This run uses the ASAP7 PDK with modified .lib files. The gates' delay, capacitance and power values were changed, so the results differ from those of the original ASAP7. The other PDK files (.lef, .gds, wire RC) are unchanged.

===== src/rtl/lke_cam_cfg_tx_if.sv =====
// ---------------------------------------------------------------------------
// lke_cam_cfg_tx_if
//   Bundles the request, entry and control-stream signals of the CAM-write
//   packet builder.
//   slave  : packet builder view (accepts requests/entries, drives AXIS out)
//   master : requester / downstream view (drives requests/entries, tready)
//   Signals:
//     req_valid/req_ready, req_stage_id[4:0], req_lookup_id[2:0],
//     req_start_idx[7:0], req_num[4:0]              write request
//     ent_valid/ent_ready, ent_data[ENTRY_W-1:0]     CAM entry stream
//     c_m_axis_tdata/tuser/tkeep/tvalid/tlast/tready control AXIS output
//     busy, done, err                                status
// ---------------------------------------------------------------------------
interface lke_cam_cfg_tx_if #(
  parameter int C_S_AXIS_DATA_WIDTH  = 512,
  parameter int C_S_AXIS_TUSER_WIDTH = 128,
  parameter int ENTRY_W              = 205
);
  logic                              req_valid;
  logic                              req_ready;
  logic [4:0]                        req_stage_id;
  logic [2:0]                        req_lookup_id;
  logic [7:0]                        req_start_idx;
  logic [4:0]                        req_num;

  logic                              ent_valid;
  logic                              ent_ready;
  logic [ENTRY_W-1:0]                ent_data;

  logic [C_S_AXIS_DATA_WIDTH-1:0]    c_m_axis_tdata;
  logic [C_S_AXIS_TUSER_WIDTH-1:0]   c_m_axis_tuser;
  logic [C_S_AXIS_DATA_WIDTH/8-1:0]  c_m_axis_tkeep;
  logic                              c_m_axis_tvalid;
  logic                              c_m_axis_tlast;
  logic                              c_m_axis_tready;

  logic                              busy;
  logic                              done;
  logic                              err;

  modport slave (
    input  req_valid, req_stage_id, req_lookup_id, req_start_idx, req_num,
    input  ent_valid, ent_data,
    input  c_m_axis_tready,
    output req_ready, ent_ready,
    output c_m_axis_tdata, c_m_axis_tuser, c_m_axis_tkeep,
    output c_m_axis_tvalid, c_m_axis_tlast,
    output busy, done, err
  );

  modport master (
    output req_valid, req_stage_id, req_lookup_id, req_start_idx, req_num,
    output ent_valid, ent_data,
    output c_m_axis_tready,
    input  req_ready, ent_ready,
    input  c_m_axis_tdata, c_m_axis_tuser, c_m_axis_tkeep,
    input  c_m_axis_tvalid, c_m_axis_tlast,
    input  busy, done, err
  );
endinterface


===== src/rtl/lke_cam_cfg_tx.sv =====
// ---------------------------------------------------------------------------
// lke_cam_cfg_tx
//   Builds one 512b AXIS control packet per CAM-write request: a header beat
//   carrying the control flag, module id and start index, followed by one
//   beat per CAM entry (entry left-aligned, then byte-reversed so the entry's
//   most significant byte lands in tdata[7:0]). Requests whose index range
//   falls outside the CAM are rejected with a one-cycle err pulse and produce
//   no output.
//   Ports:
//     clk, rst_n  clock, asynchronous active-low reset
//     bus         lke_cam_cfg_tx_if.slave (request, entry, AXIS, status)
// ---------------------------------------------------------------------------
module lke_cam_cfg_tx #(
  parameter int          C_S_AXIS_DATA_WIDTH  = 512,
  parameter int          C_S_AXIS_TUSER_WIDTH = 128,
  parameter int          ENTRY_W              = 205,
  parameter int          CAM_DEPTH            = 16,
  parameter logic [15:0] CTRL_FLAG            = 16'hf2f1
) (
  input  logic            clk,
  input  logic            rst_n,
  lke_cam_cfg_tx_if.slave bus
);

  localparam int         DW     = C_S_AXIS_DATA_WIDTH;
  localparam int         UW     = C_S_AXIS_TUSER_WIDTH;
  localparam int         NB     = DW / 8;
  localparam int         PAD_W  = DW - ENTRY_W;
  localparam logic [8:0] DEPTH9 = 9'(CAM_DEPTH);

  typedef enum logic [1:0] {
    IDLE = 2'd0,
    HDR  = 2'd1,
    ENT  = 2'd2,
    ERR  = 2'd3
  } state_t;

  state_t state, state_nx;

  // Output register stage
  logic [DW-1:0] tdata_p1;
  logic [UW-1:0] tuser_p1;
  logic [NB-1:0] tkeep_p1;
  logic          tlast_p1;
  logic          vld_p1;

  logic [4:0]    remaining;
  logic [15:0]   pkt_bytes;

  logic          req_ready_c;
  logic          ent_ready_c;
  logic          hdr_load;
  logic          ent_load;
  logic          req_bad;
  logic          beat_acc;
  logic [8:0]    req_end;
  logic [15:0]   req_bytes;
  logic [DW-1:0] hdr_beat;
  logic [DW-1:0] ent_beat;

  // Byte 0 of the result takes the most significant byte of v.
  function automatic logic [DW-1:0] byte_rev(input logic [DW-1:0] v);
    logic [DW-1:0] r;
    for (int i = 0; i < NB; i++) begin
      r[8*i +: 8] = v[8*(NB-1-i) +: 8];
    end
    return r;
  endfunction

  function automatic logic [UW-1:0] user_word(input logic [15:0] nbytes);
    logic [UW-1:0] u;
    u        = '0;
    u[15:0]  = nbytes;
    return u;
  endfunction

  // Request decode: 9b end index so start+num cannot wrap into range.
  assign req_end   = {1'b0, bus.req_start_idx} + {4'b0, bus.req_num};
  assign req_bad   = (bus.req_num == 5'd0)
                  || ({4'b0, bus.req_num} > DEPTH9)
                  || ({1'b0, bus.req_start_idx} >= DEPTH9)
                  || (req_end > DEPTH9);
  // Packet length in bytes: header plus one 64B beat per entry.
  assign req_bytes = {4'd0, ({1'b0, bus.req_num} + 6'd1), 6'd0};

  always_comb begin
    hdr_beat            = '0;
    hdr_beat[335:320]   = CTRL_FLAG;
    hdr_beat[375:368]   = {bus.req_stage_id, bus.req_lookup_id};
    hdr_beat[391:384]   = bus.req_start_idx;
  end

  assign ent_beat = byte_rev({bus.ent_data, {PAD_W{1'b0}}});
  assign beat_acc = vld_p1 & bus.c_m_axis_tready;

  always_ff @(posedge clk or negedge rst_n) begin
    if (!rst_n) state <= IDLE;
    else        state <= state_nx;
  end

  always_comb begin
    state_nx    = state;
    req_ready_c = 1'b0;
    ent_ready_c = 1'b0;
    hdr_load    = 1'b0;
    ent_load    = 1'b0;
    case (state)
      IDLE: begin
        // The output register is always empty here, so the header can be
        // loaded on the accept edge (header visible one cycle later).
        req_ready_c = 1'b1;
        if (bus.req_valid) begin
          state_nx = req_bad ? ERR : HDR;
          hdr_load = !req_bad;
        end
      end
      HDR: begin
        if (beat_acc) state_nx = ENT;
      end
      ENT: begin
        ent_ready_c = (remaining != 5'd0) && (!vld_p1 || bus.c_m_axis_tready);
        ent_load    = ent_ready_c && bus.ent_valid;
        if (beat_acc && tlast_p1) state_nx = IDLE;
      end
      ERR: begin
        state_nx = IDLE;
      end
      default: state_nx = IDLE;
    endcase
  end

  // ---- stage p1: output register, holds while vld_p1 && !tready ----
  always_ff @(posedge clk or negedge rst_n) begin
    if (!rst_n) begin
      tdata_p1  <= '0;
      tuser_p1  <= '0;
      tkeep_p1  <= '0;
      tlast_p1  <= 1'b0;
      vld_p1    <= 1'b0;
      remaining <= 5'd0;
      pkt_bytes <= 16'd0;
    end else if (hdr_load) begin
      tdata_p1  <= hdr_beat;
      tuser_p1  <= user_word(req_bytes);
      tkeep_p1  <= '1;
      tlast_p1  <= 1'b0;
      vld_p1    <= 1'b1;
      remaining <= bus.req_num;
      pkt_bytes <= req_bytes;
    end else if (ent_load) begin
      tdata_p1  <= ent_beat;
      tuser_p1  <= user_word(pkt_bytes);
      tkeep_p1  <= '1;
      tlast_p1  <= (remaining == 5'd1);
      vld_p1    <= 1'b1;
      remaining <= remaining - 5'd1;
    end else if (bus.c_m_axis_tready) begin
      vld_p1    <= 1'b0;
      tlast_p1  <= 1'b0;
    end
  end

  assign bus.c_m_axis_tdata  = tdata_p1;
  assign bus.c_m_axis_tuser  = tuser_p1;
  assign bus.c_m_axis_tkeep  = tkeep_p1;
  assign bus.c_m_axis_tlast  = tlast_p1;
  assign bus.c_m_axis_tvalid = vld_p1;

  // req_ready is gated by rst_n so every output reads 0 while in reset.
  assign bus.req_ready = req_ready_c & rst_n;
  assign bus.ent_ready = ent_ready_c;
  assign bus.busy      = (state != IDLE);
  assign bus.done      = beat_acc & tlast_p1;
  assign bus.err       = (state == ERR);

endmodule


===== src/flat_wrapper.sv =====
// flat-port wrapper written by rule: the top's interface ports become plain ports
module lke_cam_cfg_tx_flat 
#(
  parameter int          C_S_AXIS_DATA_WIDTH  = 512,
  parameter int          C_S_AXIS_TUSER_WIDTH = 128,
  parameter int          ENTRY_W              = 205,
  parameter int          CAM_DEPTH            = 16,
  parameter logic [15:0] CTRL_FLAG            = 16'hf2f1
)
  (clk, rst_n, bus_req_valid, bus_req_stage_id, bus_req_lookup_id, bus_req_start_idx, bus_req_num, bus_ent_valid, bus_ent_data, bus_c_m_axis_tready, bus_req_ready, bus_ent_ready, bus_c_m_axis_tdata, bus_c_m_axis_tuser, bus_c_m_axis_tkeep, bus_c_m_axis_tvalid, bus_c_m_axis_tlast, bus_busy, bus_done, bus_err);
  lke_cam_cfg_tx_if #(.C_S_AXIS_DATA_WIDTH(C_S_AXIS_DATA_WIDTH), .C_S_AXIS_TUSER_WIDTH(C_S_AXIS_TUSER_WIDTH), .ENTRY_W(ENTRY_W)) bus_i ();
  input  logic clk;
  input  logic rst_n;
  input wire logic [$bits(bus_i.req_valid)-1:0] bus_req_valid;
  input wire logic [$bits(bus_i.req_stage_id)-1:0] bus_req_stage_id;
  input wire logic [$bits(bus_i.req_lookup_id)-1:0] bus_req_lookup_id;
  input wire logic [$bits(bus_i.req_start_idx)-1:0] bus_req_start_idx;
  input wire logic [$bits(bus_i.req_num)-1:0] bus_req_num;
  input wire logic [$bits(bus_i.ent_valid)-1:0] bus_ent_valid;
  input wire logic [$bits(bus_i.ent_data)-1:0] bus_ent_data;
  input wire logic [$bits(bus_i.c_m_axis_tready)-1:0] bus_c_m_axis_tready;
  output wire logic [$bits(bus_i.req_ready)-1:0] bus_req_ready;
  output wire logic [$bits(bus_i.ent_ready)-1:0] bus_ent_ready;
  output wire logic [$bits(bus_i.c_m_axis_tdata)-1:0] bus_c_m_axis_tdata;
  output wire logic [$bits(bus_i.c_m_axis_tuser)-1:0] bus_c_m_axis_tuser;
  output wire logic [$bits(bus_i.c_m_axis_tkeep)-1:0] bus_c_m_axis_tkeep;
  output wire logic [$bits(bus_i.c_m_axis_tvalid)-1:0] bus_c_m_axis_tvalid;
  output wire logic [$bits(bus_i.c_m_axis_tlast)-1:0] bus_c_m_axis_tlast;
  output wire logic [$bits(bus_i.busy)-1:0] bus_busy;
  output wire logic [$bits(bus_i.done)-1:0] bus_done;
  output wire logic [$bits(bus_i.err)-1:0] bus_err;
  assign bus_i.req_valid = bus_req_valid;
  assign bus_i.req_stage_id = bus_req_stage_id;
  assign bus_i.req_lookup_id = bus_req_lookup_id;
  assign bus_i.req_start_idx = bus_req_start_idx;
  assign bus_i.req_num = bus_req_num;
  assign bus_i.ent_valid = bus_ent_valid;
  assign bus_i.ent_data = bus_ent_data;
  assign bus_i.c_m_axis_tready = bus_c_m_axis_tready;
  assign bus_req_ready = bus_i.req_ready;
  assign bus_ent_ready = bus_i.ent_ready;
  assign bus_c_m_axis_tdata = bus_i.c_m_axis_tdata;
  assign bus_c_m_axis_tuser = bus_i.c_m_axis_tuser;
  assign bus_c_m_axis_tkeep = bus_i.c_m_axis_tkeep;
  assign bus_c_m_axis_tvalid = bus_i.c_m_axis_tvalid;
  assign bus_c_m_axis_tlast = bus_i.c_m_axis_tlast;
  assign bus_busy = bus_i.busy;
  assign bus_done = bus_i.done;
  assign bus_err = bus_i.err;
  lke_cam_cfg_tx #(.C_S_AXIS_DATA_WIDTH(C_S_AXIS_DATA_WIDTH), .C_S_AXIS_TUSER_WIDTH(C_S_AXIS_TUSER_WIDTH), .ENTRY_W(ENTRY_W), .CAM_DEPTH(CAM_DEPTH), .CTRL_FLAG(CTRL_FLAG)) u_core (.clk(clk), .rst_n(rst_n), .bus(bus_i));
endmodule

===== config.mk =====
export PLATFORM = asap7
export DESIGN_NAME = lke_cam_cfg_tx_flat
export DESIGN_NICKNAME = d
export VERILOG_FILES = /design/src/rtl/lke_cam_cfg_tx_if.sv /design/src/rtl/lke_cam_cfg_tx.sv /design/src/flat_wrapper.sv
export SDC_FILE = /design/constraint.sdc
export NUM_CORES = 1
export LEC_CHECK = 0
export BUFFER_PORTS_ARGS = -buffer_cell BUFx2_ASAP7_75t_R
export CORE_AREA = 1 1 30.9 31.1
export CORNER = WC
export DETAILED_ROUTE_END_ITERATION = 10
export DIE_AREA = 0 0 31.9 32.1
export GPL_ROUTABILITY_DRIVEN = 0
export HOLD_SLACK_MARGIN = 6.0
export MAX_ROUTING_LAYER = M5
export SLEW_MARGIN = 20
export SYNTH_ARGS = -nofsm -noshare
export SYNTH_HDL_FRONTEND = slang
export SYNTH_SLANG_ARGS = --single-unit
export WC_NLDM_LIB_FILES = /design/modified/asap7sc7p5t_AO_RVT_SS_nldm_211120.lib /design/modified/asap7sc7p5t_INVBUF_RVT_SS_nldm_220122.lib /design/modified/asap7sc7p5t_OA_RVT_SS_nldm_211120.lib /design/modified/asap7sc7p5t_SIMPLE_RVT_SS_nldm_211120.lib /design/modified/asap7sc7p5t_SEQ_RVT_SS_nldm_220123.lib

===== constraint.sdc =====
# times in ps, capacitances in fF
create_clock -name clk -period 430 [get_ports clk]
set_input_delay 0 -clock clk [delete_from_list [all_inputs] [get_ports clk]]
set_output_delay 0 -clock clk [all_outputs]
set_load 5 [all_outputs]

===== asap7_excerpts/config.mk =====
# From asap7/config.mk (excerpt)
# A value set with ?= is a default, which the design's own settings replace.
export DONT_USE_CELLS          = *x1p*_ASAP7* *xp*_ASAP7*
export DONT_USE_CELLS          += SDF* ICG*
export PLACE_DENSITY ?= 0.60
export MIN_ROUTING_LAYER       ?= M2
export MIN_CLK_ROUTING_LAYER   ?= M4
export MAX_ROUTING_LAYER       ?= M7

===== asap7_excerpts/tech.lef =====
# From asap7/lef/asap7_tech_1x_201209.lef (excerpt)
LAYER M2
  TYPE ROUTING ;
  DIRECTION HORIZONTAL ;
  WIDTH 0.018 ;
  PITCH 0.045 0.036 ;
END M2
LAYER M3
  TYPE ROUTING ;
  DIRECTION VERTICAL ;
  PITCH 0.036 ;
  WIDTH 0.018 ;
END M3
LAYER M4
  TYPE ROUTING ;
  DIRECTION HORIZONTAL ;
  PITCH 0.048 ;
  WIDTH 0.024 ;
END M4
LAYER M5
  TYPE ROUTING ;
  DIRECTION VERTICAL ;
  PITCH 0.048 ;
  WIDTH 0.024 ;
END M5
LAYER M6
  TYPE ROUTING ;
  DIRECTION HORIZONTAL ;
  PITCH 0.064 ;
  WIDTH 0.032 ;
END M6
LAYER M7
  TYPE ROUTING ;
  DIRECTION VERTICAL ;
  PITCH 0.064 ;
  WIDTH 0.032 ;
  TYPE ROUTING ;
  DIRECTION VERTICAL ;
END M7
# From asap7/lef/asap7sc7p5t_28_R_1x_220121a.lef (excerpt)
SITE asap7sc7p5t
  CLASS CORE ;
  SIZE 0.054 BY 0.270 ;
END asap7sc7p5t

===== asap7_excerpts/setRC.tcl =====
# From asap7/setRC.tcl (excerpt)
# kohm/um and fF/um, for estimates until the routed wires are extracted.
set_layer_rc -layer M2 -resistance 4.62311E-02 -capacitance 1.84542E-01
set_layer_rc -layer M3 -resistance 3.63251E-02 -capacitance 1.53955E-01
set_layer_rc -layer M4 -resistance 2.03083E-02 -capacitance 1.89434E-01
set_layer_rc -layer M5 -resistance 1.93005E-02 -capacitance 1.71593E-01
set_layer_rc -layer M6 -resistance 1.18619E-02 -capacitance 1.76146E-01
set_layer_rc -layer M7 -resistance 1.25311E-02 -capacitance 1.47030E-01
set_wire_rc -signal -resistance 3.23151E-02 -capacitance 1.73323E-01
set_wire_rc -clock -resistance 5.13971E-02 -capacitance 1.44549E-01

===== asap7_excerpts/modified/cells.lib =====
/* modified .lib: these are not the original PDK's values */
/* Excerpt of the modified library that the flow read. Cells: for some kinds of gate, the type with
   the most total area after synthesis of run 1. It also covers part of the worst setup path after
   synthesis of run 1. Delay tables are given for some arcs of that path, cut to the rows and
   columns near its slews and loads. Of an arc's conditions, only those that set its delay on the
   path are kept. Further tables are examples, with their first few index points only. All files
   have the units and conditions of the first. Everything else is left out. */
/* /design/modified/asap7sc7p5t_AO_RVT_SS_nldm_211120.lib (modified) */
library (asap7sc7p5t_AO_RVT_SS_nldm_211120) {
  delay_model : table_lookup;
  capacitive_load_unit (1,ff);
  leakage_power_unit : "1pW";
  time_unit : "1ps";
  voltage_unit : "1V";
  input_threshold_pct_fall : 50;
  input_threshold_pct_rise : 50;
  nom_voltage : 0.63;
  output_threshold_pct_fall : 50;
  output_threshold_pct_rise : 50;
  slew_lower_threshold_pct_fall : 10;
  slew_lower_threshold_pct_rise : 10;
  slew_upper_threshold_pct_fall : 90;
  slew_upper_threshold_pct_rise : 90;
  lu_table_template (delay_template_7x7_x1) {
    variable_1 : input_net_transition;
    variable_2 : total_output_net_capacitance;
  }
  cell (AO21x2_ASAP7_75t_R) {
    area : 0.10206;
    pin (Y) {
      direction : output;
      function : "(A1 * A2) + (B)";
      max_capacitance : 92.16;
      timing () {
        related_pin : "B";
        timing_sense : positive_unate;
        timing_type : combinational;
        when : "(!A1 * A2)";
        cell_rise (delay_template_7x7_x1) {
          index_1 ("10, 20, 40");
          index_2 ("1.44, 2.88, 5.76");
          values ( \
            "19.7205, 23.9347, 31.7622", \
            "22.6949, 26.9307, 34.8071", \
            "28.1412, 32.3931, 40.2625" \
          );
        }
      }
    }
    pin (A1) {
      direction : input;
      capacitance : 0.530402;
      rise_capacitance : 0.530402;
      fall_capacitance : 0.523265;
    }
    pin (A2) {
      direction : input;
      capacitance : 0.545577;
      rise_capacitance : 0.545577;
      fall_capacitance : 0.545469;
    }
    pin (B) {
      direction : input;
      capacitance : 0.546197;
      rise_capacitance : 0.54233;
      fall_capacitance : 0.546197;
    }
  }
  cell (AO32x1_ASAP7_75t_R) {
    area : 0.11664;
    leakage_power () {
      value : 1330.21;
    }
    pin (Y) {
      direction : output;
      function : "(A1 * A2 * A3) + (B1 * B2)";
      max_capacitance : 46.08;
    }
    pin (A1) {
      direction : input;
      capacitance : 0.480987;
      rise_capacitance : 0.478029;
      fall_capacitance : 0.480987;
    }
    pin (A2) {
      direction : input;
      capacitance : 0.39434;
      rise_capacitance : 0.39434;
      fall_capacitance : 0.391577;
    }
    pin (A3) {
      direction : input;
      capacitance : 0.444089;
      rise_capacitance : 0.444089;
      fall_capacitance : 0.440154;
    }
    pin (B1) {
      direction : input;
      capacitance : 0.427854;
      rise_capacitance : 0.427854;
      fall_capacitance : 0.427612;
    }
    pin (B2) {
      direction : input;
      capacitance : 0.384287;
      rise_capacitance : 0.384287;
      fall_capacitance : 0.379971;
    }
  }
}
/* /design/modified/asap7sc7p5t_INVBUF_RVT_SS_nldm_220122.lib (modified) */
library (asap7sc7p5t_INVBUF_RVT_SS_nldm_211120) {
  lu_table_template (delay_template_7x7_x1) {
    variable_1 : input_net_transition;
    variable_2 : total_output_net_capacitance;
  }
  power_lut_template (power_template_7x7_x1) {
    variable_1 : input_transition_time;
    variable_2 : total_output_net_capacitance;
  }
  cell (BUFx2_ASAP7_75t_R) {
    area : 0.0729;
    leakage_power () {
      value : 1282.41;
    }
    pin (Y) {
      direction : output;
      function : "A";
      max_capacitance : 92.16;
      internal_power () {
        related_pin : "A";
        rise_power (power_template_7x7_x1) {
          index_1 ("5, 10");
          index_2 ("1.44, 2.88, 5.76");
          values ( \
            "0.193077, 0.201871, 0.208753", \
            "0.190408, 0.198907, 0.205863" \
          );
        }
      }
    }
    pin (A) {
      direction : input;
      capacitance : 0.450785;
      rise_capacitance : 0.450785;
      fall_capacitance : 0.450674;
    }
  }
  cell (BUFx3_ASAP7_75t_R) {
    area : 0.08748;
    pin (Y) {
      direction : output;
      function : "A";
      max_capacitance : 92.16;
      timing () {
        related_pin : "A";
        timing_sense : positive_unate;
        timing_type : combinational;
        cell_fall (delay_template_7x7_x1) {
          index_1 ("10, 20");
          index_2 ("2.88, 5.76");
          values ( \
            "19.382, 23.0482", \
            "21.7596, 25.4348" \
          );
        }
      }
    }
    pin (A) {
      direction : input;
      capacitance : 0.523059;
      rise_capacitance : 0.523014;
      fall_capacitance : 0.523059;
    }
  }
  cell (INVx1_ASAP7_75t_R) {
    area : 0.04374;
    leakage_power () {
      value : 445.51;
    }
    pin (Y) {
      direction : output;
      function : "!A";
      max_capacitance : 46.08;
      timing () {
        related_pin : "A";
        timing_sense : negative_unate;
        timing_type : combinational;
        cell_rise (delay_template_7x7_x1) {
          index_1 ("5, 10");
          index_2 ("0.72, 1.44, 2.88");
          values ( \
            "7.2533, 10.675, 17.4315", \
            "8.54502, 11.9903, 18.7545" \
          );
        }
      }
    }
    pin (A) {
      direction : input;
      capacitance : 0.700307;
      rise_capacitance : 0.700307;
      fall_capacitance : 0.699516;
    }
  }
}
/* /design/modified/asap7sc7p5t_OA_RVT_SS_nldm_211120.lib (modified) */
library (asap7sc7p5t_OA_RVT_SS_nldm_211120) {
  lu_table_template (delay_template_7x7_x1) {
    variable_1 : input_net_transition;
    variable_2 : total_output_net_capacitance;
  }
  power_lut_template (power_template_7x7_x1) {
    variable_1 : input_transition_time;
    variable_2 : total_output_net_capacitance;
  }
  cell (OA211x2_ASAP7_75t_R) {
    area : 0.11664;
    leakage_power () {
      value : 1301.94;
    }
    pin (Y) {
      direction : output;
      function : "(A1 * B * C) + (A2 * B * C)";
      max_capacitance : 92.16;
      internal_power () {
        related_pin : "C";
        when : "(!A1 * A2 * B)";
        rise_power (power_template_7x7_x1) {
          index_1 ("5, 10, 20");
          index_2 ("1.44, 2.88, 5.76");
          values ( \
            "0.256683, 0.26341, 0.272974", \
            "0.255476, 0.262222, 0.271875", \
            "0.253351, 0.260633, 0.270151" \
          );
        }
      }
    }
    pin (A1) {
      direction : input;
      capacitance : 0.452518;
      rise_capacitance : 0.450054;
      fall_capacitance : 0.452518;
    }
    pin (A2) {
      direction : input;
      capacitance : 0.481403;
      rise_capacitance : 0.481403;
      fall_capacitance : 0.480953;
    }
    pin (B) {
      direction : input;
      capacitance : 0.364942;
      rise_capacitance : 0.364942;
      fall_capacitance : 0.359935;
    }
    pin (C) {
      direction : input;
      capacitance : 0.375156;
      rise_capacitance : 0.375156;
      fall_capacitance : 0.368269;
    }
  }
  cell (OAI21x1_ASAP7_75t_R) {
    area : 0.11664;
    pin (Y) {
      direction : output;
      function : "(!A1 * !A2) + (!B)";
      max_capacitance : 46.08;
      timing () {
        related_pin : "B";
        timing_sense : negative_unate;
        timing_type : combinational;
        when : "(!A1 * A2)";
        cell_rise (delay_template_7x7_x1) {
          index_1 ("20, 40");
          index_2 ("0.72, 1.44");
          values ( \
            "6.82604, 8.37122", \
            "9.01061, 11.1687" \
          );
        }
      }
    }
    pin (A1) {
      direction : input;
      capacitance : 1.02824;
      rise_capacitance : 1.02824;
      fall_capacitance : 1.01848;
    }
    pin (A2) {
      direction : input;
      capacitance : 0.874367;
      rise_capacitance : 0.874367;
      fall_capacitance : 0.872499;
    }
    pin (B) {
      direction : input;
      capacitance : 1.16756;
      rise_capacitance : 1.16664;
      fall_capacitance : 1.16756;
    }
  }
}
/* /design/modified/asap7sc7p5t_SIMPLE_RVT_SS_nldm_211120.lib (modified) */
library (asap7sc7p5t_SIMPLE_RVT_SS_nldm_211120) {
  lu_table_template (delay_template_7x7_x1) {
    variable_1 : input_net_transition;
    variable_2 : total_output_net_capacitance;
  }
  cell (AND3x1_ASAP7_75t_R) {
    area : 0.08748;
    leakage_power () {
      value : 1085.62;
    }
    pin (Y) {
      direction : output;
      function : "(A * B * C)";
      max_capacitance : 46.08;
    }
    pin (A) {
      direction : input;
      capacitance : 0.537695;
      rise_capacitance : 0.536105;
      fall_capacitance : 0.537695;
    }
    pin (B) {
      direction : input;
      capacitance : 0.50091;
      rise_capacitance : 0.50091;
      fall_capacitance : 0.491944;
    }
    pin (C) {
      direction : input;
      capacitance : 0.500136;
      rise_capacitance : 0.500136;
      fall_capacitance : 0.489437;
    }
  }
  cell (AND5x1_ASAP7_75t_R) {
    area : 0.11664;
    pin (Y) {
      direction : output;
      function : "(A * B * C * D * E)";
      max_capacitance : 368.64;
      timing () {
        related_pin : "D";
        timing_sense : positive_unate;
        timing_type : combinational;
        cell_fall (delay_template_7x7_x1) {
          index_1 ("40, 80, 160");
          index_2 ("5.76, 11.52, 23.04");
          values ( \
            "55.4444, 77.7077, 121.873", \
            "65.4352, 87.7192, 131.88", \
            "79.3903, 101.758, 145.923" \
          );
        }
      }
    }
    pin (A) {
      direction : input;
      capacitance : 0.471404;
      rise_capacitance : 0.469691;
      fall_capacitance : 0.471404;
    }
    pin (B) {
      direction : input;
      capacitance : 0.424424;
      rise_capacitance : 0.424424;
      fall_capacitance : 0.415154;
    }
    pin (C) {
      direction : input;
      capacitance : 0.423127;
      rise_capacitance : 0.423127;
      fall_capacitance : 0.412203;
    }
    pin (D) {
      direction : input;
      capacitance : 0.422845;
      rise_capacitance : 0.422845;
      fall_capacitance : 0.412528;
    }
    pin (E) {
      direction : input;
      capacitance : 0.460104;
      rise_capacitance : 0.460104;
      fall_capacitance : 0.44754;
    }
  }
  cell (NAND2x1_ASAP7_75t_R) {
    area : 0.08748;
    leakage_power () {
      value : 764.925;
    }
    pin (Y) {
      direction : output;
      function : "(!A) + (!B)";
      max_capacitance : 46.08;
      timing () {
        related_pin : "A";
        timing_sense : negative_unate;
        timing_type : combinational;
        cell_rise (delay_template_7x7_x1) {
          index_1 ("5, 10, 20");
          index_2 ("0.72, 1.44");
          values ( \
            "9.20868, 12.1286", \
            "10.2202, 13.1652", \
            "12.3965, 15.3237" \
          );
        }
      }
    }
    pin (A) {
      direction : input;
      capacitance : 0.813911;
      rise_capacitance : 0.813911;
      fall_capacitance : 0.78533;
    }
    pin (B) {
      direction : input;
      capacitance : 0.813511;
      rise_capacitance : 0.81343;
      fall_capacitance : 0.813511;
    }
  }
  cell (NOR2x1_ASAP7_75t_R) {
    area : 0.08748;
    leakage_power () {
      value : 892.67;
    }
    pin (Y) {
      direction : output;
      function : "(!A * !B)";
      max_capacitance : 46.08;
      timing () {
        related_pin : "A";
        timing_sense : negative_unate;
        timing_type : combinational;
        cell_rise (delay_template_7x7_x1) {
          index_1 ("5, 10, 20");
          index_2 ("0.72, 1.44, 2.88");
          values ( \
            "7.53014, 10.0412, 15.0085", \
            "8.41147, 10.9412, 15.9289", \
            "9.93719, 12.4858, 17.5038" \
          );
        }
      }
    }
    pin (A) {
      direction : input;
      capacitance : 1.06243;
      rise_capacitance : 1.03179;
      fall_capacitance : 1.06243;
    }
    pin (B) {
      direction : input;
      capacitance : 1.07989;
      rise_capacitance : 1.07989;
      fall_capacitance : 1.07794;
    }
  }
  cell (OR2x2_ASAP7_75t_R) {
    area : 0.08748;
    leakage_power () {
      value : 843.687;
    }
    pin (Y) {
      direction : output;
      function : "(A) + (B)";
      max_capacitance : 92.16;
    }
    pin (A) {
      direction : input;
      capacitance : 0.430461;
      rise_capacitance : 0.422825;
      fall_capacitance : 0.430461;
    }
    pin (B) {
      direction : input;
      capacitance : 0.443007;
      rise_capacitance : 0.443007;
      fall_capacitance : 0.442092;
    }
  }
  cell (OR3x1_ASAP7_75t_R) {
    area : 0.08748;
    pin (Y) {
      direction : output;
      function : "(A) + (B) + (C)";
      max_capacitance : 46.08;
      timing () {
        related_pin : "C";
        timing_sense : positive_unate;
        timing_type : combinational;
        cell_fall (delay_template_7x7_x1) {
          index_1 ("5, 10, 20");
          index_2 ("0.72, 1.44");
          values ( \
            "36.2322, 40.8726", \
            "37.1979, 41.8427", \
            "38.8834, 43.5211" \
          );
        }
      }
    }
    pin (A) {
      direction : input;
      capacitance : 0.499753;
      rise_capacitance : 0.499753;
      fall_capacitance : 0.499079;
    }
    pin (B) {
      direction : input;
      capacitance : 0.464922;
      rise_capacitance : 0.458921;
      fall_capacitance : 0.464922;
    }
    pin (C) {
      direction : input;
      capacitance : 0.465396;
      rise_capacitance : 0.457266;
      fall_capacitance : 0.465396;
    }
  }
  cell (OR5x1_ASAP7_75t_R) {
    area : 0.11664;
    pin (Y) {
      direction : output;
      function : "(A) + (B) + (C) + (D) + (E)";
      max_capacitance : 46.08;
      timing () {
        related_pin : "E";
        timing_sense : positive_unate;
        timing_type : combinational;
        cell_fall (delay_template_7x7_x1) {
          index_1 ("5, 10, 20, 40");
          index_2 ("0.72, 1.44");
          values ( \
            "59.3369, 65.2933", \
            "60.3137, 66.2726", \
            "61.9193, 67.8675", \
            "64.5092, 70.4544" \
          );
        }
      }
    }
    pin (A) {
      direction : input;
      capacitance : 0.439583;
      rise_capacitance : 0.439583;
      fall_capacitance : 0.437688;
    }
    pin (B) {
      direction : input;
      capacitance : 0.395612;
      rise_capacitance : 0.389938;
      fall_capacitance : 0.395612;
    }
    pin (C) {
      direction : input;
      capacitance : 0.394207;
      rise_capacitance : 0.386819;
      fall_capacitance : 0.394207;
    }
    pin (D) {
      direction : input;
      capacitance : 0.395371;
      rise_capacitance : 0.38667;
      fall_capacitance : 0.395371;
    }
    pin (E) {
      direction : input;
      capacitance : 0.42922;
      rise_capacitance : 0.419618;
      fall_capacitance : 0.42922;
    }
  }
  cell (TIEHIx1_ASAP7_75t_R) {
    area : 0.04374;
    leakage_power () {
      value : 0.54169;
    }
    pin (H) {
      direction : output;
      function : "1";
    }
  }
  cell (XNOR2x2_ASAP7_75t_R) {
    area : 0.16038;
    leakage_power () {
      value : 1377.58;
    }
    pin (Y) {
      direction : output;
      function : "(A * B) + (!A * !B)";
      max_capacitance : 92.16;
      timing () {
        related_pin : "A";
        timing_sense : positive_unate;
        timing_type : combinational;
        when : "B";
        cell_rise (delay_template_7x7_x1) {
          index_1 ("5, 10");
          index_2 ("1.44, 2.88");
          values ( \
            "23.8472, 28.2482", \
            "24.8368, 29.2394" \
          );
        }
      }
    }
    pin (A) {
      direction : input;
      capacitance : 0.983388;
      rise_capacitance : 0.982501;
      fall_capacitance : 0.983388;
    }
    pin (B) {
      direction : input;
      capacitance : 0.936082;
      rise_capacitance : 0.936082;
      fall_capacitance : 0.843276;
    }
  }
}
/* /design/modified/asap7sc7p5t_SEQ_RVT_SS_nldm_220123.lib (modified) */
library (asap7sc7p5t_SEQ_RVT_SS_nldm_220123) {
  lu_table_template (delay_template_7x7) {
    variable_1 : input_net_transition;
    variable_2 : total_output_net_capacitance;
  }
  power_lut_template (passive_power_template_7x1) {
    variable_1 : input_transition_time;
  }
  cell (DFFASRHQNx1_ASAP7_75t_R) {
    area : 0.37908;
    leakage_power () {
      value : 2442.68;
    }
    pin (QN) {
      direction : output;
      function : "IQN";
      max_capacitance : 46.08;
      timing () {
        related_pin : "CLK";
        timing_sense : non_unate;
        timing_type : rising_edge;
        cell_fall (delay_template_7x7) {
          index_1 ("5, 10");
          index_2 ("2.88, 5.76");
          values ( \
            "88.3099, 105.777", \
            "89.8875, 107.343" \
          );
        }
      }
    }
    pin (CLK) {
      direction : input;
      capacitance : 0.381904;
      rise_capacitance : 0.381904;
      fall_capacitance : 0.381388;
      internal_power () {
        when : "(!D * !RESETN * !SETN * !QN)";
        rise_power (passive_power_template_7x1) {
          index_1 ("5, 10");
          values ( \
            "0.23774, 0.23598" \
          );
        }
      }
    }
    pin (D) {
      direction : input;
      capacitance : 0.464474;
      rise_capacitance : 0.464474;
      fall_capacitance : 0.45909;
    }
    pin (RESETN) {
      direction : input;
      capacitance : 0.619542;
      rise_capacitance : 0.619542;
      fall_capacitance : 0.616938;
    }
    pin (SETN) {
      direction : input;
      capacitance : 0.903241;
      rise_capacitance : 0.903241;
      fall_capacitance : 0.902792;
    }
    ff (IQN,IQNN) {
      clear : "!SETN";
      clocked_on : "CLK";
      next_state : "!D";
      preset : "!RESETN";
    }
  }
}

# results with the modified .lib
Word-level counts from Yosys, hierarchy flattened
Index checks and enable logic that the tools add are counted.
W data, S select, Z words.
{"block": "totals", "ff_bits": 719, "inputBits": 231, "out_inout_bits": 711, "elab_cells": 63}
{"block": "classes", "add_sub_neg": 3, "order_cmp": 3, "eq_ne": 7, "mux": 23, "n_bitwise": 3, "reduce_logical": 16}
{"cell": "$mux W512", "count": 2}
{"cell": "$mux W128", "count": 2}
{"cell": "$mux W64", "count": 2}
{"cell": "$mux W1", "count": 10}
{"cell": "$mux W5", "count": 2}
{"cell": "$add A8 B5 Y9", "count": 1}
{"cell": "$gt A9 B5 Y1 const B", "count": 1}
{"cell": "$ge A8 B5 Y1 const B", "count": 1}
{"cell": "$mux W2", "count": 4}
{"cell": "$pmux W2 S4", "count": 1}
{"cell": "$add A5 B1 Y6 const B", "count": 1}
{"cell": "$eq A5 B1 Y1 const B", "count": 1}
{"cell": "$gt A5 B5 Y1 const B", "count": 1}
{"cell": "$logic_not A5 Y1", "count": 1}
{"cell": "$reduce_bool A5 Y1", "count": 1}
{"cell": "$sub A5 B1 Y5 const B", "count": 1}
{"cell": "$eq A2 B2 Y1 const B", "count": 2}
{"cell": "$logic_or A1 B1 Y1", "count": 4}
{"cell": "$ne A2 B1 Y1 const B", "count": 2}
{"cell": "$reduce_bool A2 Y1", "count": 2}
{"cell": "$and A1 B1 Y1", "count": 3}
{"cell": "$logic_and A1 B1 Y1", "count": 3}
{"cell": "$reduce_and A3 Y1", "count": 1}
{"cell": "$reduce_bool A3 Y1", "count": 1}
{"cell": "other kinds (4)", "count": 5}

Depth between registers and ports, before layout
Gate-level depths: netlist of run 1.
{"block": "depth", "depth_word": 8, "mapped_depth": 11, "mapped_depth_nobuf": 6}

Worst setup path before layout of run 1
No wires, ideal clock.
{"block": "synth_timing", "kind": "reg2reg", "from": "register u_core.remaining[0]", "to": "register u_core.remaining[1]", "setup_ps": 28.1, "arrival_time_ps": 333.2, "required_ps": 401.9, "setup_slack_ps": 68.7, "path_stages_with_launch": 9, "path_buffers": 2, "synth_period_minus_slack_ps": 361.3, "cell_sequence": "DFFASRHQNx1 AND5x1 OR5x1 BUFx2 BUFx3 OR3x1 OAI21x1 AO31x2 AO21x2"}
{"block": "synth_via", "elab_chain_len": 5, "word_cells_on_any_way": 8, "classes_between": "add/sub (1); mux (3); reduce/logical (4)"}
{"element": "start: declaration", "line_no": "lke_cam_cfg_tx.sv:47", "rtl": "logic [4:0] remaining;"}
{"element": "start signal: assignment", "line_no": "lke_cam_cfg_tx.sv:148", "rtl": "remaining <= bus.req_num;"}
{"element": "start signal: assignment", "line_no": "lke_cam_cfg_tx.sv:156", "rtl": "remaining <= remaining - 5'd1;"}
{"element": "branches (longest 5 deep; another with $sub A5 B1 Y5)"}
Parallel ways; which one is timed is not known. The select of a mux whose other input is x is not followed.
A chain may end at the register's enable or synchronous reset.

Worst setup path after layout of run 1
{"block": "layout_timing", "from": "register u_core.remaining[3]", "to": "register u_core.tdata_p1[60] (netlist: u_core.bus.c_m_axis_tdata[60])"}
{"block": "layout_via", "elab_chain_len": 5}
{"element": "$reduce_bool A5 Y1", "line_no": "lke_cam_cfg_tx.sv:121", "rtl": "ent_ready_c = (remaining != 5'd0) && (!vld_p1 || bus.c_m_axis_tready);"}
{"element": "$logic_and A1 B1 Y1", "line_no": "lke_cam_cfg_tx.sv:121"}
{"element": "$logic_and A1 B1 Y1", "line_no": "lke_cam_cfg_tx.sv:122", "rtl": "ent_load = ent_ready_c && bus.ent_valid;"}
{"element": "$mux W1", "line_no": "lke_cam_cfg_tx.sv:107", "rtl": "case (state)"}
{"element": "$reduce_bool A2 Y1 (no line)"}
{"element": "end signal: assignment", "line_no": "lke_cam_cfg_tx.sv:143", "rtl": "tdata_p1 <= hdr_beat;"}
{"element": "end signal: assignment", "line_no": "lke_cam_cfg_tx.sv:151", "rtl": "tdata_p1 <= ent_beat;"}
{"element": "end: declaration", "line_no": "lke_cam_cfg_tx.sv:41", "rtl": "logic [DW-1:0] tdata_p1;"}
Every way passes these cells.

Cells and area after synthesis of run 1, for the excerpt's cell types
{"cell": "DFFASRHQNx1", "count": 240, "total_area_um2": 90.979}
{"cell": "BUFx2", "count": 631, "total_area_um2": 46.000}
{"cell": "OA211x2", "count": 209, "total_area_um2": 24.378}
{"cell": "OR2x2", "count": 205, "total_area_um2": 17.933}
{"cell": "BUFx3", "count": 128, "total_area_um2": 11.197}
{"cell": "INVx1", "count": 238, "total_area_um2": 10.410}
{"cell": "AO32x1", "count": 15, "total_area_um2": 1.750}
{"cell": "AND3x1", "count": 14, "total_area_um2": 1.225}
{"cell": "XNOR2x2", "count": 6, "total_area_um2": 0.962}
{"cell": "NAND2x1", "count": 7, "total_area_um2": 0.612}
{"cell": "OR3x1", "count": 6, "total_area_um2": 0.525}
{"cell": "NOR2x1", "count": 5, "total_area_um2": 0.437}
{"cell": "AO21x2", "count": 4, "total_area_um2": 0.408}
{"cell": "OAI21x1", "count": 3, "total_area_um2": 0.350}
{"cell": "AND5x1", "count": 1, "total_area_um2": 0.117}
{"cell": "OR5x1", "count": 1, "total_area_um2": 0.117}
{"cell": "TIEHIx1", "count": 1, "total_area_um2": 0.044}
{"cell": "other types (19)", "count": 85, "total_area_um2": 10.352}
{"cell": "total", "count": 1799, "total_area_um2": 217.796}

Slew, load and delay along the worst setup path after synthesis of run 1
No wires, ideal clock.
{"block": "synth_launch", "kind": "reg2reg", "launch_clock_arrival_ps": 0.0}
{"cell": "DFFASRHQNx1", "arc": "CLK to QN", "edges": "rise to fall", "input_transition_ps": 0.0, "load_fF": 3.95, "cell_delay_ps": 93.2}
{"cell": "AND5x1", "arc": "D to Y", "edges": "fall to fall", "input_transition_ps": 59.6, "load_fF": 0.91, "cell_delay_ps": 41.6}
{"cell": "OR5x1", "arc": "E to Y", "edges": "fall to fall", "input_transition_ps": 12.7, "load_fF": 0.45, "cell_delay_ps": 58.5}
{"cell": "BUFx2", "arc": "A to Y", "edges": "fall to fall", "input_transition_ps": 19.4, "load_fF": 3.49, "cell_delay_ps": 25.4}
{"cell": "BUFx3", "arc": "A to Y", "edges": "fall to fall", "input_transition_ps": 16.1, "load_fF": 4.52, "cell_delay_ps": 22.9}
{"cell": "OR3x1", "arc": "C to Y", "edges": "fall to fall", "input_transition_ps": 14.6, "load_fF": 1.17, "cell_delay_ps": 40.9}
{"cell": "OAI21x1", "arc": "B to Y", "edges": "fall to rise", "input_transition_ps": 20.4, "load_fF": 0.88, "cell_delay_ps": 7.2}
{"cell": "AO31x2", "arc": "B to Y", "edges": "rise to rise", "input_transition_ps": 14.2, "load_fF": 0.54, "cell_delay_ps": 26.0}
{"cell": "AO21x2", "arc": "B to Y", "edges": "rise to rise", "input_transition_ps": 12.0, "load_fF": 0.46, "cell_delay_ps": 17.5}
{"block": "synth_path_end", "arrival_time_ps": 333.2, "required_ps": 401.9, "setup_slack_ps": 68.7}

# results with the modified .lib
==> reports/qor.txt, run 1 <==
Distinct cells, synth: 36
Syn. warnings: 1
Tightest Pin Transition: 223 ps
VDD IR max: 4270 uV
Global-route wire length before repair: 8.93 mm
Htree depth: 1
TNS Setup: 0 ps
Ys flop type: DFFASRHQNx1
CP Data Required Time: 500 ps
WP depth: 8
Asr flop ratio synth: 100%
TritonCTS buffer count: 17
CP Capture Type: flip-flop
DRC: 0
Post-synthesis sequential area ratio: 41.8%
Finished Cell Area: 299 um2
Post-place setup slack: 79.9 ps
Comb pwr share: 60.3%
Buffers & Inverters on Critical Path: 4
Internal Power: 2600 uW
Status: finished, final reports clean
Routed length on M2: 2.06 mm
Synth top area share: 41.8%
Buffers on Ports: 534
Clock Latency Late Sink: 78 ps
Core area: 895 um2
Critical Path Source Type: flip-flop
Worst EP arrival: 465 ps
Num rows: 111
RSZ-0062 raised after global routing: false
R2R depth: 8
HP Class: input pin to flip-flop
Yosys top cell by area: DFFASRHQNx1
Top cells by area, synth: DFFASRHQNx1, BUFx2, OA211x2
Critical path origin: u_core.remaining[3]
Post-DR vias/cell: 5.52
Dpl cells: 2522
WL M3: 2.96 mm
# IOs: 942
Die Height: 32.1 um
Syn_area_per_cell: 0.121 um2
Critical R2R Launch: u_core.remaining[3]
Dpl cell area: 238 um2
Crit Path Class: flip-flop to flip-flop
Vias in the first global route: 16800
Worst R2R Setup Slack: 36 ps
Die area: 1020 um2
Synthesis-to-layout area growth: 37.4%
Max incr delay on CP: 94 ps
Switching share of total power: 33.6%
Routed wire length on M4: 818 um
Post-route ant nets: 0
Tcrit/Tclk final: 91.6%
Largest net degree at the start of global routing: 77
Mapped cell area: 218 um2
Max-slew headroom: 30.3%
Number of synthesized register bits: 240
Iter 0 DRT Violations: 428
Clock slew at reported path FFs: 17 ps
Post-layout net count: 3244
Net Sw Power: 1320 uW
Share of layout cells above drive strength 1: 59.9%
Mapped Cells: 1799
Die X: 31.9 um
Max Clock Skew: 8.46 ps
Max Root-Sink Buffers: 3
Setup violations, final: 0
Final min period: 394 ps
Maximum fanout along the worst path: 63
Post-route insts no fill: 3298
Routed Wire Length: 6.33 mm
Clk network pwr share: 12.3%
Slew Viols, Final: 0
Clock root cell: BUFx8
Critical R2R Capture: u_core.bus.c_m_axis_tdata[60]
Max Cap Viol: 0
Final Hold Vio Count: 0
Power per cell area: 13100 nW/um2
Final WS setup: 35.9 ps
TritonCTS Sinks: 240
Grt total ovfl: 0
Seq pwr share: 27.4%
WL/cell: 1.92 um
Initial Util: 24.3%
Cts repair resizes: 0
Router iterations before antenna repair: 4
CTS tree: done
# fillers: 4059
CP cell instances: AND5x1 > OR5x1 > BUFx6f > BUFx6f > OR2x2 > BUFx2 > OA211x2 > BUFx2
DP HPWL: 4.44 mm
Global-route usage over all layers: 8.83%
Hold Slack: 9.30 ps
Delay-heaviest family, CP: simple AND/OR/NAND/NOR gates
LEAKAGE: 1.91 uW
CP endpoint: u_core.bus.c_m_axis_tdata[60]
DR vias: 18200
Antenna diodes: 0
Critical Path Slowest Stage Cell: DFFASRHQNx1
Fmax: 2540 MHz
power by group through the flow:
stage                     sequential (uW)  clock, uW  combinational, uW
final                                1080        483               2360
after global routing                 1090        507               2450
after CTS                            1080        491               2290
after detailed placement             1080          0               2050
after global placement               1080          0               2050
after floorplan                      1070          0               2080
worst min-delay path, cell delays in order:
cell,delay (ps)
BUFx2,12
BUFx2,15
BUFx2,15
OR2x2,22
OA211x2,17
state kept, by name (all words and copies together), names as in the netlist:
register / cells
u_core.bus.c_m_axis_tkeep: 1
u_core.bus.c_m_axis_tlast: 1
u_core.pkt_bytes: 6
u_core.state: 2
u_core.bus.c_m_axis_tvalid: 1
u_core.remaining: 5
u_core.bus.c_m_axis_tuser: 6
u_core.bus.c_m_axis_tdata: 218
layout make-up:
class / instances / area (um2) / share of cell area [%]
tie: 647 / 28.3 / 9.45
clock buffer: 23 / 5.69 / 1.90
timing repair buffer: 1325 / 98.8 / 33.0
sequential: 240 / 91.0 / 30.4
tap: 278 / 8.11 / 2.71
multi-input combinational: 544 / 56.8 / 19.0
inverter: 238 / 10.4 / 3.48
clock inverter: 3 / 0.262 / 0.0877
cell usage in the layout, fill, tap and decap left out, types with 3 or more instances in the layout:
cell type and n:
BUFx16f 16, OR2x2 205, AO32x1 15, INVx1 237, BUFx8 4, AND2x2 13, XNOR2x2 6, OR3x1 6
TIEHIx1 240, AND3x1 14, DFFASRHQNx1 240, BUFx6f 12, BUFx2 1283, OAI21x1 3, NOR2x1 5, OR4x1 3
NAND2x1 7, AOI21x1 14, AO21x1 8, TIELOx1 407, OA21x2 12, XOR2x2 3, AO21x2 4, OA211x2 209
BUFx3 30
per-stage QoR:
step                utilization [%]  total power [uW]
CTS                            31.4              3850
detailed placement             26.6              3140
floorplan                         -              3160
global route                   33.4              4040
finish                         33.4              3920
global placement               26.6              3130
synth_stat cells (2+ instances only):
library cell,instances
BUFx2,631
XNOR2x2,6
AND2x2,13
XOR2x2,3
AO31x2,2
AOI211x1,2
DFFASRHQNx1,240
AND4x1,2
BUFx3,128
OA21x2,12
AO221x1,2
OAI21x1,3
AO32x1,15
INVx1,238
AO21x2,4
OA211x2,209
AND3x1,14
NOR3x1,2
OR3x1,6
OR2x2,205
OR4x1,3
BUFx6f,15
NOR2x1,5
AOI21x1,14
NAND2x1,7
AO21x1,8
layer usage:
metal	vias to the layer above	share of wire (%)	global-route usage, %
M4	600	13	2.49
M5	0	7.7	2.88
M1	6727	-	-
M3	1541	47	13.7
M2	9341	33	14.2
M7	-	0	-
M6	0	0	-
what timing repair did:
item | in CTS | in global routing
hold endpoints to repair | 474 | 135
hold buffers | 512 | 234
setup buffers | 0 | 0
worst min-delay path by stage:
stage                               startpoint  cells after the start  slack (ps)                              to
final                        bus_ent_data[169]                      5           9   u_core.bus.c_m_axis_tdata[36]
after global routing      bus_req_start_idx[3]                      6           7  u_core.bus.c_m_axis_tdata[387]
after CTS                     bus_ent_data[47]                      3         -33  u_core.bus.c_m_axis_tdata[154]
after detailed placement                 rst_n                      1           7  u_core.bus.c_m_axis_tdata[151]
after global placement                   rst_n                      1           5  u_core.bus.c_m_axis_tdata[151]
after floorplan                          rst_n                      0         -24    u_core.bus.c_m_axis_tdata[0]
cells by family after synthesis:
group	after synthesis	synth area share [%]
AO/OA/AOI/OAI	272	14.6
XOR/XNOR	9	0.663
buffers and inverters	1013	32.1
flip-flops	240	41.8
other	2	0.0402
AND/OR/NAND/NOR	263	10.9
(Power assumes the default switching activity.)
==> run 2: changes to the inputs <==
--- a/config.mk
+++ b/config.mk
@@ -6,13 +6,16 @@
 export NUM_CORES = 1
 export LEC_CHECK = 0
 export BUFFER_PORTS_ARGS = -buffer_cell BUFx2_ASAP7_75t_R
-export CORE_AREA = 1 1 30.9 31.1
+export CELL_PAD_IN_SITES_DETAIL_PLACEMENT = 0
+export CELL_PAD_IN_SITES_GLOBAL_PLACEMENT = 1
+export CORE_AREA = 2 2 30.2 30.4
 export CORNER = WC
 export DETAILED_ROUTE_END_ITERATION = 10
-export DIE_AREA = 0 0 31.9 32.1
+export DIE_AREA = 0 0 32.2 32.4
 export GPL_ROUTABILITY_DRIVEN = 0
 export HOLD_SLACK_MARGIN = 6.0
 export MAX_ROUTING_LAYER = M5
+export PLACE_DENSITY_LB_ADDON = 0.1
 export SLEW_MARGIN = 20
 export SYNTH_ARGS = -nofsm -noshare
 export SYNTH_HDL_FRONTEND = slang
# results with the modified .lib
==> reports/qor.txt, run 2 (synthesis results as in run 1) <==
Status: finished, final reports clean
Die X: 32.2 um
Max Clock Skew: 6.55 ps
LEAKAGE: 1.90 uW
CP endpoint: u_core.bus.c_m_axis_tdata[121]
Initial Util: 27.6%
Share of layout cells above drive strength 1: 59.3%
WL M3: 3.69 mm
Post-layout net count: 3193
Post-place setup slack: 71.8 ps
Global-route usage over all layers: 10.8%
Die Height: 32.4 um
# fillers: 4340
Routed length on M2: 2.51 mm
Max FFs per register: 218
Clock Latency Late Sink: 75 ps
TNS Setup: 0 ps
DP HPWL: 5.92 mm
Uppermost routed layer: M5
Core area: 790 um2
Buffers on Ports: 534
Worst EP arrival: 461 ps
Critical R2R Capture: u_core.bus.c_m_axis_tdata[121]
DRC: 0
Maximum fanout along the worst path: 71
Setup violations, final: 0
Global-route wire length before repair: 10.6 mm
TritonCTS buffer count: 18
Critical Path Slowest Stage Cell: DFFASRHQNx1
Num rows: 104
RSZ-0062 raised after global routing: false
R2R depth: 7
Tcrit/Tclk final: 92.5%
TritonCTS Sinks: 240
Final Hold Vio Count: 0
CP cell instances: AND5x1 > OR5x1 > BUFx6f > BUFx6f > OR2x2 > BUFx2 > OA211x2
Most common cell after layout, fill and taps aside: BUFx2
Vias in the first global route: 16500
Grt total ovfl: 0
Most frequent cells in the layout: BUFx2, TIELOx1, DFFASRHQNx1, TIEHIx1, INVx1
Most Frequent Cell on Critical Path: BUFx6f
Clock root cell: BUFx8
Iter 0 DRT Violations: 362
WP depth: 7
Critical path origin: u_core.remaining[3]
Slew Viols, Final: 0
Delay-heaviest family, CP: simple AND/OR/NAND/NOR gates
Tightest Pin Transition: 251 ps
Router iterations before antenna repair: 4
Fmax: 2510 MHz
# IOs: 942
Final WS setup: 32.4 ps
WL/cell: 2.39 um
Critical Path Source Type: flip-flop
DR vias: 17900
Routed wire length on M4: 841 um
CTS tree: done
Die area: 1040 um2
Worst R2R Setup Slack: 32 ps
Hold-fix buffers, CTS: 509
Buffers & Inverters on Critical Path: 3
Max Root-Sink Buffers: 3
Clock slew at reported path FFs: 14 ps
Register area: 91.0 um2
Max Cap Viol: 0
Largest net degree at the start of global routing: 83
Critical R2R Launch: u_core.remaining[3]
Crit Path Class: flip-flop to flip-flop
Cts repair resizes: 0
Antenna diodes: 0
Multi-input logic area: 56.8 um2
Post-route ant nets: 0
HP Class: input pin to async pin
VDD IR max: 4010 uV
Power per cell area: 13400 nW/um2
Htree depth: 1
Util after Layout: 37.6%
Max incr delay on CP: 94 ps
Synthesis-to-layout area growth: 36.3%
Setup bufs post-CTS: 0
CP Data Required Time: 494 ps
CP Capture Type: flip-flop
Routed Wire Length: 7.73 mm
Post-DR vias/cell: 5.53
Max-slew headroom: 21.6%
Final min period: 398 ps
==> run 2: changes by cell type in the layout (fill, tap and decap cells not counted) <==
cell     before   now
BUFx6f       12    16
INVx6         1     0
BUFx10        1     2
BUFx24        0     1
BUFx2      1283  1236
BUFx8         4     9
INVx4         1     0
BUFx3        30    21
BUFx12f       2     3
==> run 2: report_power, final <==
| part | switching [uW] | internal (uW) |
|---|---|---|
| sequential | 81.7 | 992 |
| clock | 183 | 401 |
| combinational | 1070 | 1240 |
| total | 1330 | 2630 |
==> run 2: final cells by class <==
cell class	count	share of cell area, %
clock buffer	31	2.56
clock inverter	1	0.0196
inverter	238	3.51
multi-input combinational	544	19.1
sequential	240	30.7
tap	261	2.56
tie	647	9.53
timing repair buffer	1273	32.0
==> run 2: worst min path at each step <==
stage	start	slack [ps]	depth (start not counted)	to
6_report	rst_n	10	5	u_core.bus.c_m_axis_tdata[194]
5_1_grt	bus_req_start_idx[1]	8	6	u_core.bus.c_m_axis_tdata[385]
4_1_cts	bus_ent_data[89]	-30	3	u_core.bus.c_m_axis_tdata[116]
3_5_place_dp	rst_n	-2	1	u_core.bus.c_m_axis_tdata[42]
3_3_place_gp	rst_n	-2	1	u_core.bus.c_m_axis_tdata[42]
2_1_floorplan	rst_n	-24	0	u_core.bus.c_m_axis_tdata[0]
==> run 2: tightest hold or removal path, cell delays in order <==
cell and delay (ps):
BUFx2 12, BUFx2 14, BUFx2 15, BUFx6f 15, BUFx3 60
==> run 2: per-layer routing <==
metal / global-route usage [%] / vias up
M1: - / 6630
M5: 4.31 / 0
M7: - / -
M3: 17.1 / 1281
M2: 15.3 / 9426
M4: 3.96 / 543
M6: - / 0
==> run 2: per-stage QoR <==
| stage | power, uW | hold slack [ps] | cells | instance area (um2) |
|---|---|---|---|---|
| after CTS | 3940 | -29.9 | 3041 | 282 |
| after global routing | 4100 | 8.38 | 3235 | 297 |
| after detailed placement | 3180 | -1.60 | 2500 | 237 |
| after global placement | 3180 | -1.73 | 2500 | 237 |
| after floorplan | 3160 | -24.0 | 2444 | 246 |
| final | 3970 | 9.84 | 3235 | 297 |
==> run 3: changes to the inputs <==
--- a/config.mk
+++ b/config.mk
@@ -5,18 +5,18 @@
 export SDC_FILE = /design/constraint.sdc
 export NUM_CORES = 1
 export LEC_CHECK = 0
+export ABC_AREA = 1
 export BUFFER_PORTS_ARGS = -buffer_cell BUFx2_ASAP7_75t_R
 export CELL_PAD_IN_SITES_DETAIL_PLACEMENT = 0
 export CELL_PAD_IN_SITES_GLOBAL_PLACEMENT = 1
-export CORE_AREA = 2 2 30.2 30.4
+export CORE_AREA = 2 2 29.9 30.1
 export CORNER = WC
 export DETAILED_ROUTE_END_ITERATION = 10
-export DIE_AREA = 0 0 32.2 32.4
+export DIE_AREA = 0 0 31.9 32.1
 export GPL_ROUTABILITY_DRIVEN = 0
 export HOLD_SLACK_MARGIN = 6.0
 export MAX_ROUTING_LAYER = M5
 export PLACE_DENSITY_LB_ADDON = 0.1
-export SLEW_MARGIN = 20
 export SYNTH_ARGS = -nofsm -noshare
 export SYNTH_HDL_FRONTEND = slang
 export SYNTH_SLANG_ARGS = --single-unit
==> constraint.sdc (replaced) <==
# times in ps, capacitances in fF
create_clock -name clk -period 480 [get_ports clk]
set_input_delay 0 -clock clk [delete_from_list [all_inputs] [get_ports clk]]
set_output_delay 0 -clock clk [all_outputs]
set_load 5 [all_outputs]
# results with the modified .lib
==> reports/qor.txt, run 3 <==
Asr flop ratio synth: 100%
Share of layout cells above drive strength 1: 57.7%
CP Data Required Time: 527 ps
Clock slew at reported path FFs: 12 ps
Initial Util: 27.4%
Critical Path Slowest Stage Cell: DFFASRHQNx1
Most Frequent Cell on Critical Path: BUFx2
Buffers on Ports: 534
Maximum fanout along the worst path: 44
Crit Path Class: flip-flop to flip-flop
Post-synthesis sequential area ratio: 42.9%
Dpl cell area: 247 um2
Core area: 773 um2
Post-DR vias/cell: 5.08
Syn_area_per_cell: 0.118 um2
Num rows: 103
Clock Latency Late Sink: 78 ps
Switching share of total power: 35.3%
RSZ-0062 raised after global routing: false
Worst R2R Setup Slack: 48 ps
Status: finished, final reports clean
Max FFs per register: 218
Mapped Cells: 1799
Most frequent cells in the layout: BUFx2, TIELOx1, INVx1
Global-route usage over all layers: 10.9%
Iter 0 DRT Violations: 223
Clock root cell: BUFx8
Antenna diodes: 0
Final min period: 432 ps
Post-route ant nets: 0
DR vias: 19400
Net Sw Power: 1550 uW
Max Clock Skew: 7.82 ps
Slew Viols, Final: 0
LEAKAGE: 2.26 uW
Distinct cells, synth: 30
Die area: 1020 um2
Power per cell area: 13200 nW/um2
Worst EP arrival: 478 ps
DRC: 0
Most numerous cell in the Yosys netlist: BUFx2
Buffers & Inverters on Critical Path: 7
Die Height: 32.1 um
Final Hold Vio Count: 0
CP Capture Type: flip-flop
Ys flop type: DFFASRHQNx1
Delay-heaviest family, CP: buffers and inverters
Critical Path Source Type: flip-flop
Tightest Pin Transition: 204 ps
Router iterations before antenna repair: 4
Max Cap Viol: 0
Synth top area share: 42.9%
Max incr delay on CP: 105 ps
Seq pwr share: 22.7%
Largest net degree at the start of global routing: 65
Routed Wire Length: 7.77 mm
WL/cell: 2.03 um
CTS tree: done
Max Root-Sink Buffers: 3
TritonCTS buffer count: 19
Synth cell count leaders: BUFx2, INVx1, DFFASRHQNx1, NAND2x1, OA21x2
Comb pwr share: 64.8%
Top cells by area, synth: DFFASRHQNx1, BUFx2, OA21x2
Vias in the first global route: 16900
Finished Cell Area: 333 um2
TritonCTS Sinks: 240
# IOs: 942
Syn. warnings: 1
Hold-fix buffers, CTS: 553
Post-layout net count: 3779
Global-route wire length before repair: 10.5 mm
Grt total ovfl: 0
Tcrit/Tclk final: 90.0%
VDD IR max: 4090 uV
Synthesis-to-layout area growth: 56.9%
Setup bufs post-CTS: 0
Max-slew headroom: 36.3%
Hold Slack: 1.87 ps
HP Class: input pin to async pin
TNS Setup: 0 ps
Clk network pwr share: 12.5%
DP HPWL: 5.86 mm
Fmax: 2320 MHz
Number of synthesized register bits: 240
Internal Power: 2840 uW
Cts repair resizes: 0
Yosys top cell by area: DFFASRHQNx1
Htree depth: 1
Most common cell after layout, fill and taps aside: BUFx2
Die X: 31.9 um
Setup violations, final: 0
Mapped cell area: 212 um2
CP cell instances: INVx2 > NAND2x1 > AO21x1 > AOI21x1 > NAND2x2 > INVx8 > BUFx6f > NAND2x1 > BUFx2 > OA21x2 > BUFx2 > INVx3 > BUFx2
==> run 3: cell count changes after synthesis, moves of 15 or more <==
| cell | change |
|---|---|
| INVx2 | +77 |
| NOR2x1 | +15 |
| OR2x2 | -205 |
| BUFx2 | -134 |
| INVx1 | +57 |
| OA21x2 | +198 |
| OA211x2 | -209 |
| INVx3 | +103 |
| BUFx3 | -113 |
| OAI21x1 | +28 |
| AO32x1 | -15 |
| NAND2x1 | +233 |
==> run 3: power by group through the flow <==
stage / Clock [uW] / Sequential, uW / Combinational (uW)
3_3_place_gp: 0 / 999 / 2060
2_1_floorplan: 0 / 975 / 1720
4_1_cts: 561 / 997 / 2500
6_report: 551 / 997 / 2850
3_5_place_dp: 0 / 999 / 2060
5_1_grt: 577 / 1010 / 2970
==> run 3: metal layers <==
layer	track usage, %	routed length (um)	up-vias
M6	-	0	0
M2	17.0	2740	9931
M1	-	-	7538
M3	15.2	3340	1322
M7	-	0	-
M4	4.75	967	607
M5	4.59	727	0
==> run 3: kinds of logic (layout without fill, tap and decap cells) <==
logic type | count (synthesis) | after routing | synth area share (%)
AO/OA/AOI/OAI | 258 | 258 | 12.9
XOR/XNOR | 8 | 8 | 0.611
buffers and inverters | 1010 | 2127 | 31.6
flip-flops | 240 | 240 | 42.9
other | 2 | 647 | 0.0412
AND/OR/NAND/NOR | 281 | 281 | 12.0
==> run 3: final cells by class <==
| type | count | area [um2] |
|---|---|---|
| Inverter | 475 | 25.0 |
| Clock inverter | 4 | 0.335 |
| Tap cell | 258 | 7.52 |
| Tie cell | 647 | 28.3 |
| Fill cell | 4600 | 440 |
| Multi-Input combinational cell | 547 | 54.2 |
| Sequential cell | 240 | 91.0 |
| Timing Repair Buffer | 1618 | 119 |
| Clock buffer | 30 | 7.84 |
==> run 3: final timing paths <==
| path | cells after the start | to | start |
|---|---|---|---|
| min | 5 | u_core.bus.c_m_axis_tuser[6] | rst_n |
| max in group asynchronous | 6 | u_core.bus.c_m_axis_tdata[100] | rst_n |
| max | 13 | u_core.bus.c_m_axis_tdata[48] | u_core.state[1] |
| max reg2reg | 13 | u_core.bus.c_m_axis_tdata[48] | u_core.state[1] |
| min in group clk | 7 | u_core.bus.c_m_axis_tdata[385] | bus_req_start_idx[1] |
| min reg2reg | 3 | u_core.bus.c_m_axis_tuser[8] | u_core.pkt_bytes[8] |
==> run 3: tightest hold or removal path, cell delays in order <==
cell and delay [ps]:
BUFx2 13, BUFx2 14, BUFx2 15, BUFx6f 15
BUFx3 56
==> run 3: per-stage QoR <==
| step | instances | util, % | total power, uW | worst slack (ps) |
|---|---|---|---|---|
| after CTS | 3309 | 38.3 | 4060 | 54.7 |
| after detailed placement | 2722 | 32.0 | 3060 | 93.4 |
| after global placement | 2722 | 32.0 | 3060 | 97.8 |
| final | 3819 | 43.1 | 4400 | 48.2 |
| after floorplan | 2444 | - | 2700 | 120 |
| after global routing | 3819 | 43.1 | 4560 | 31.9 |
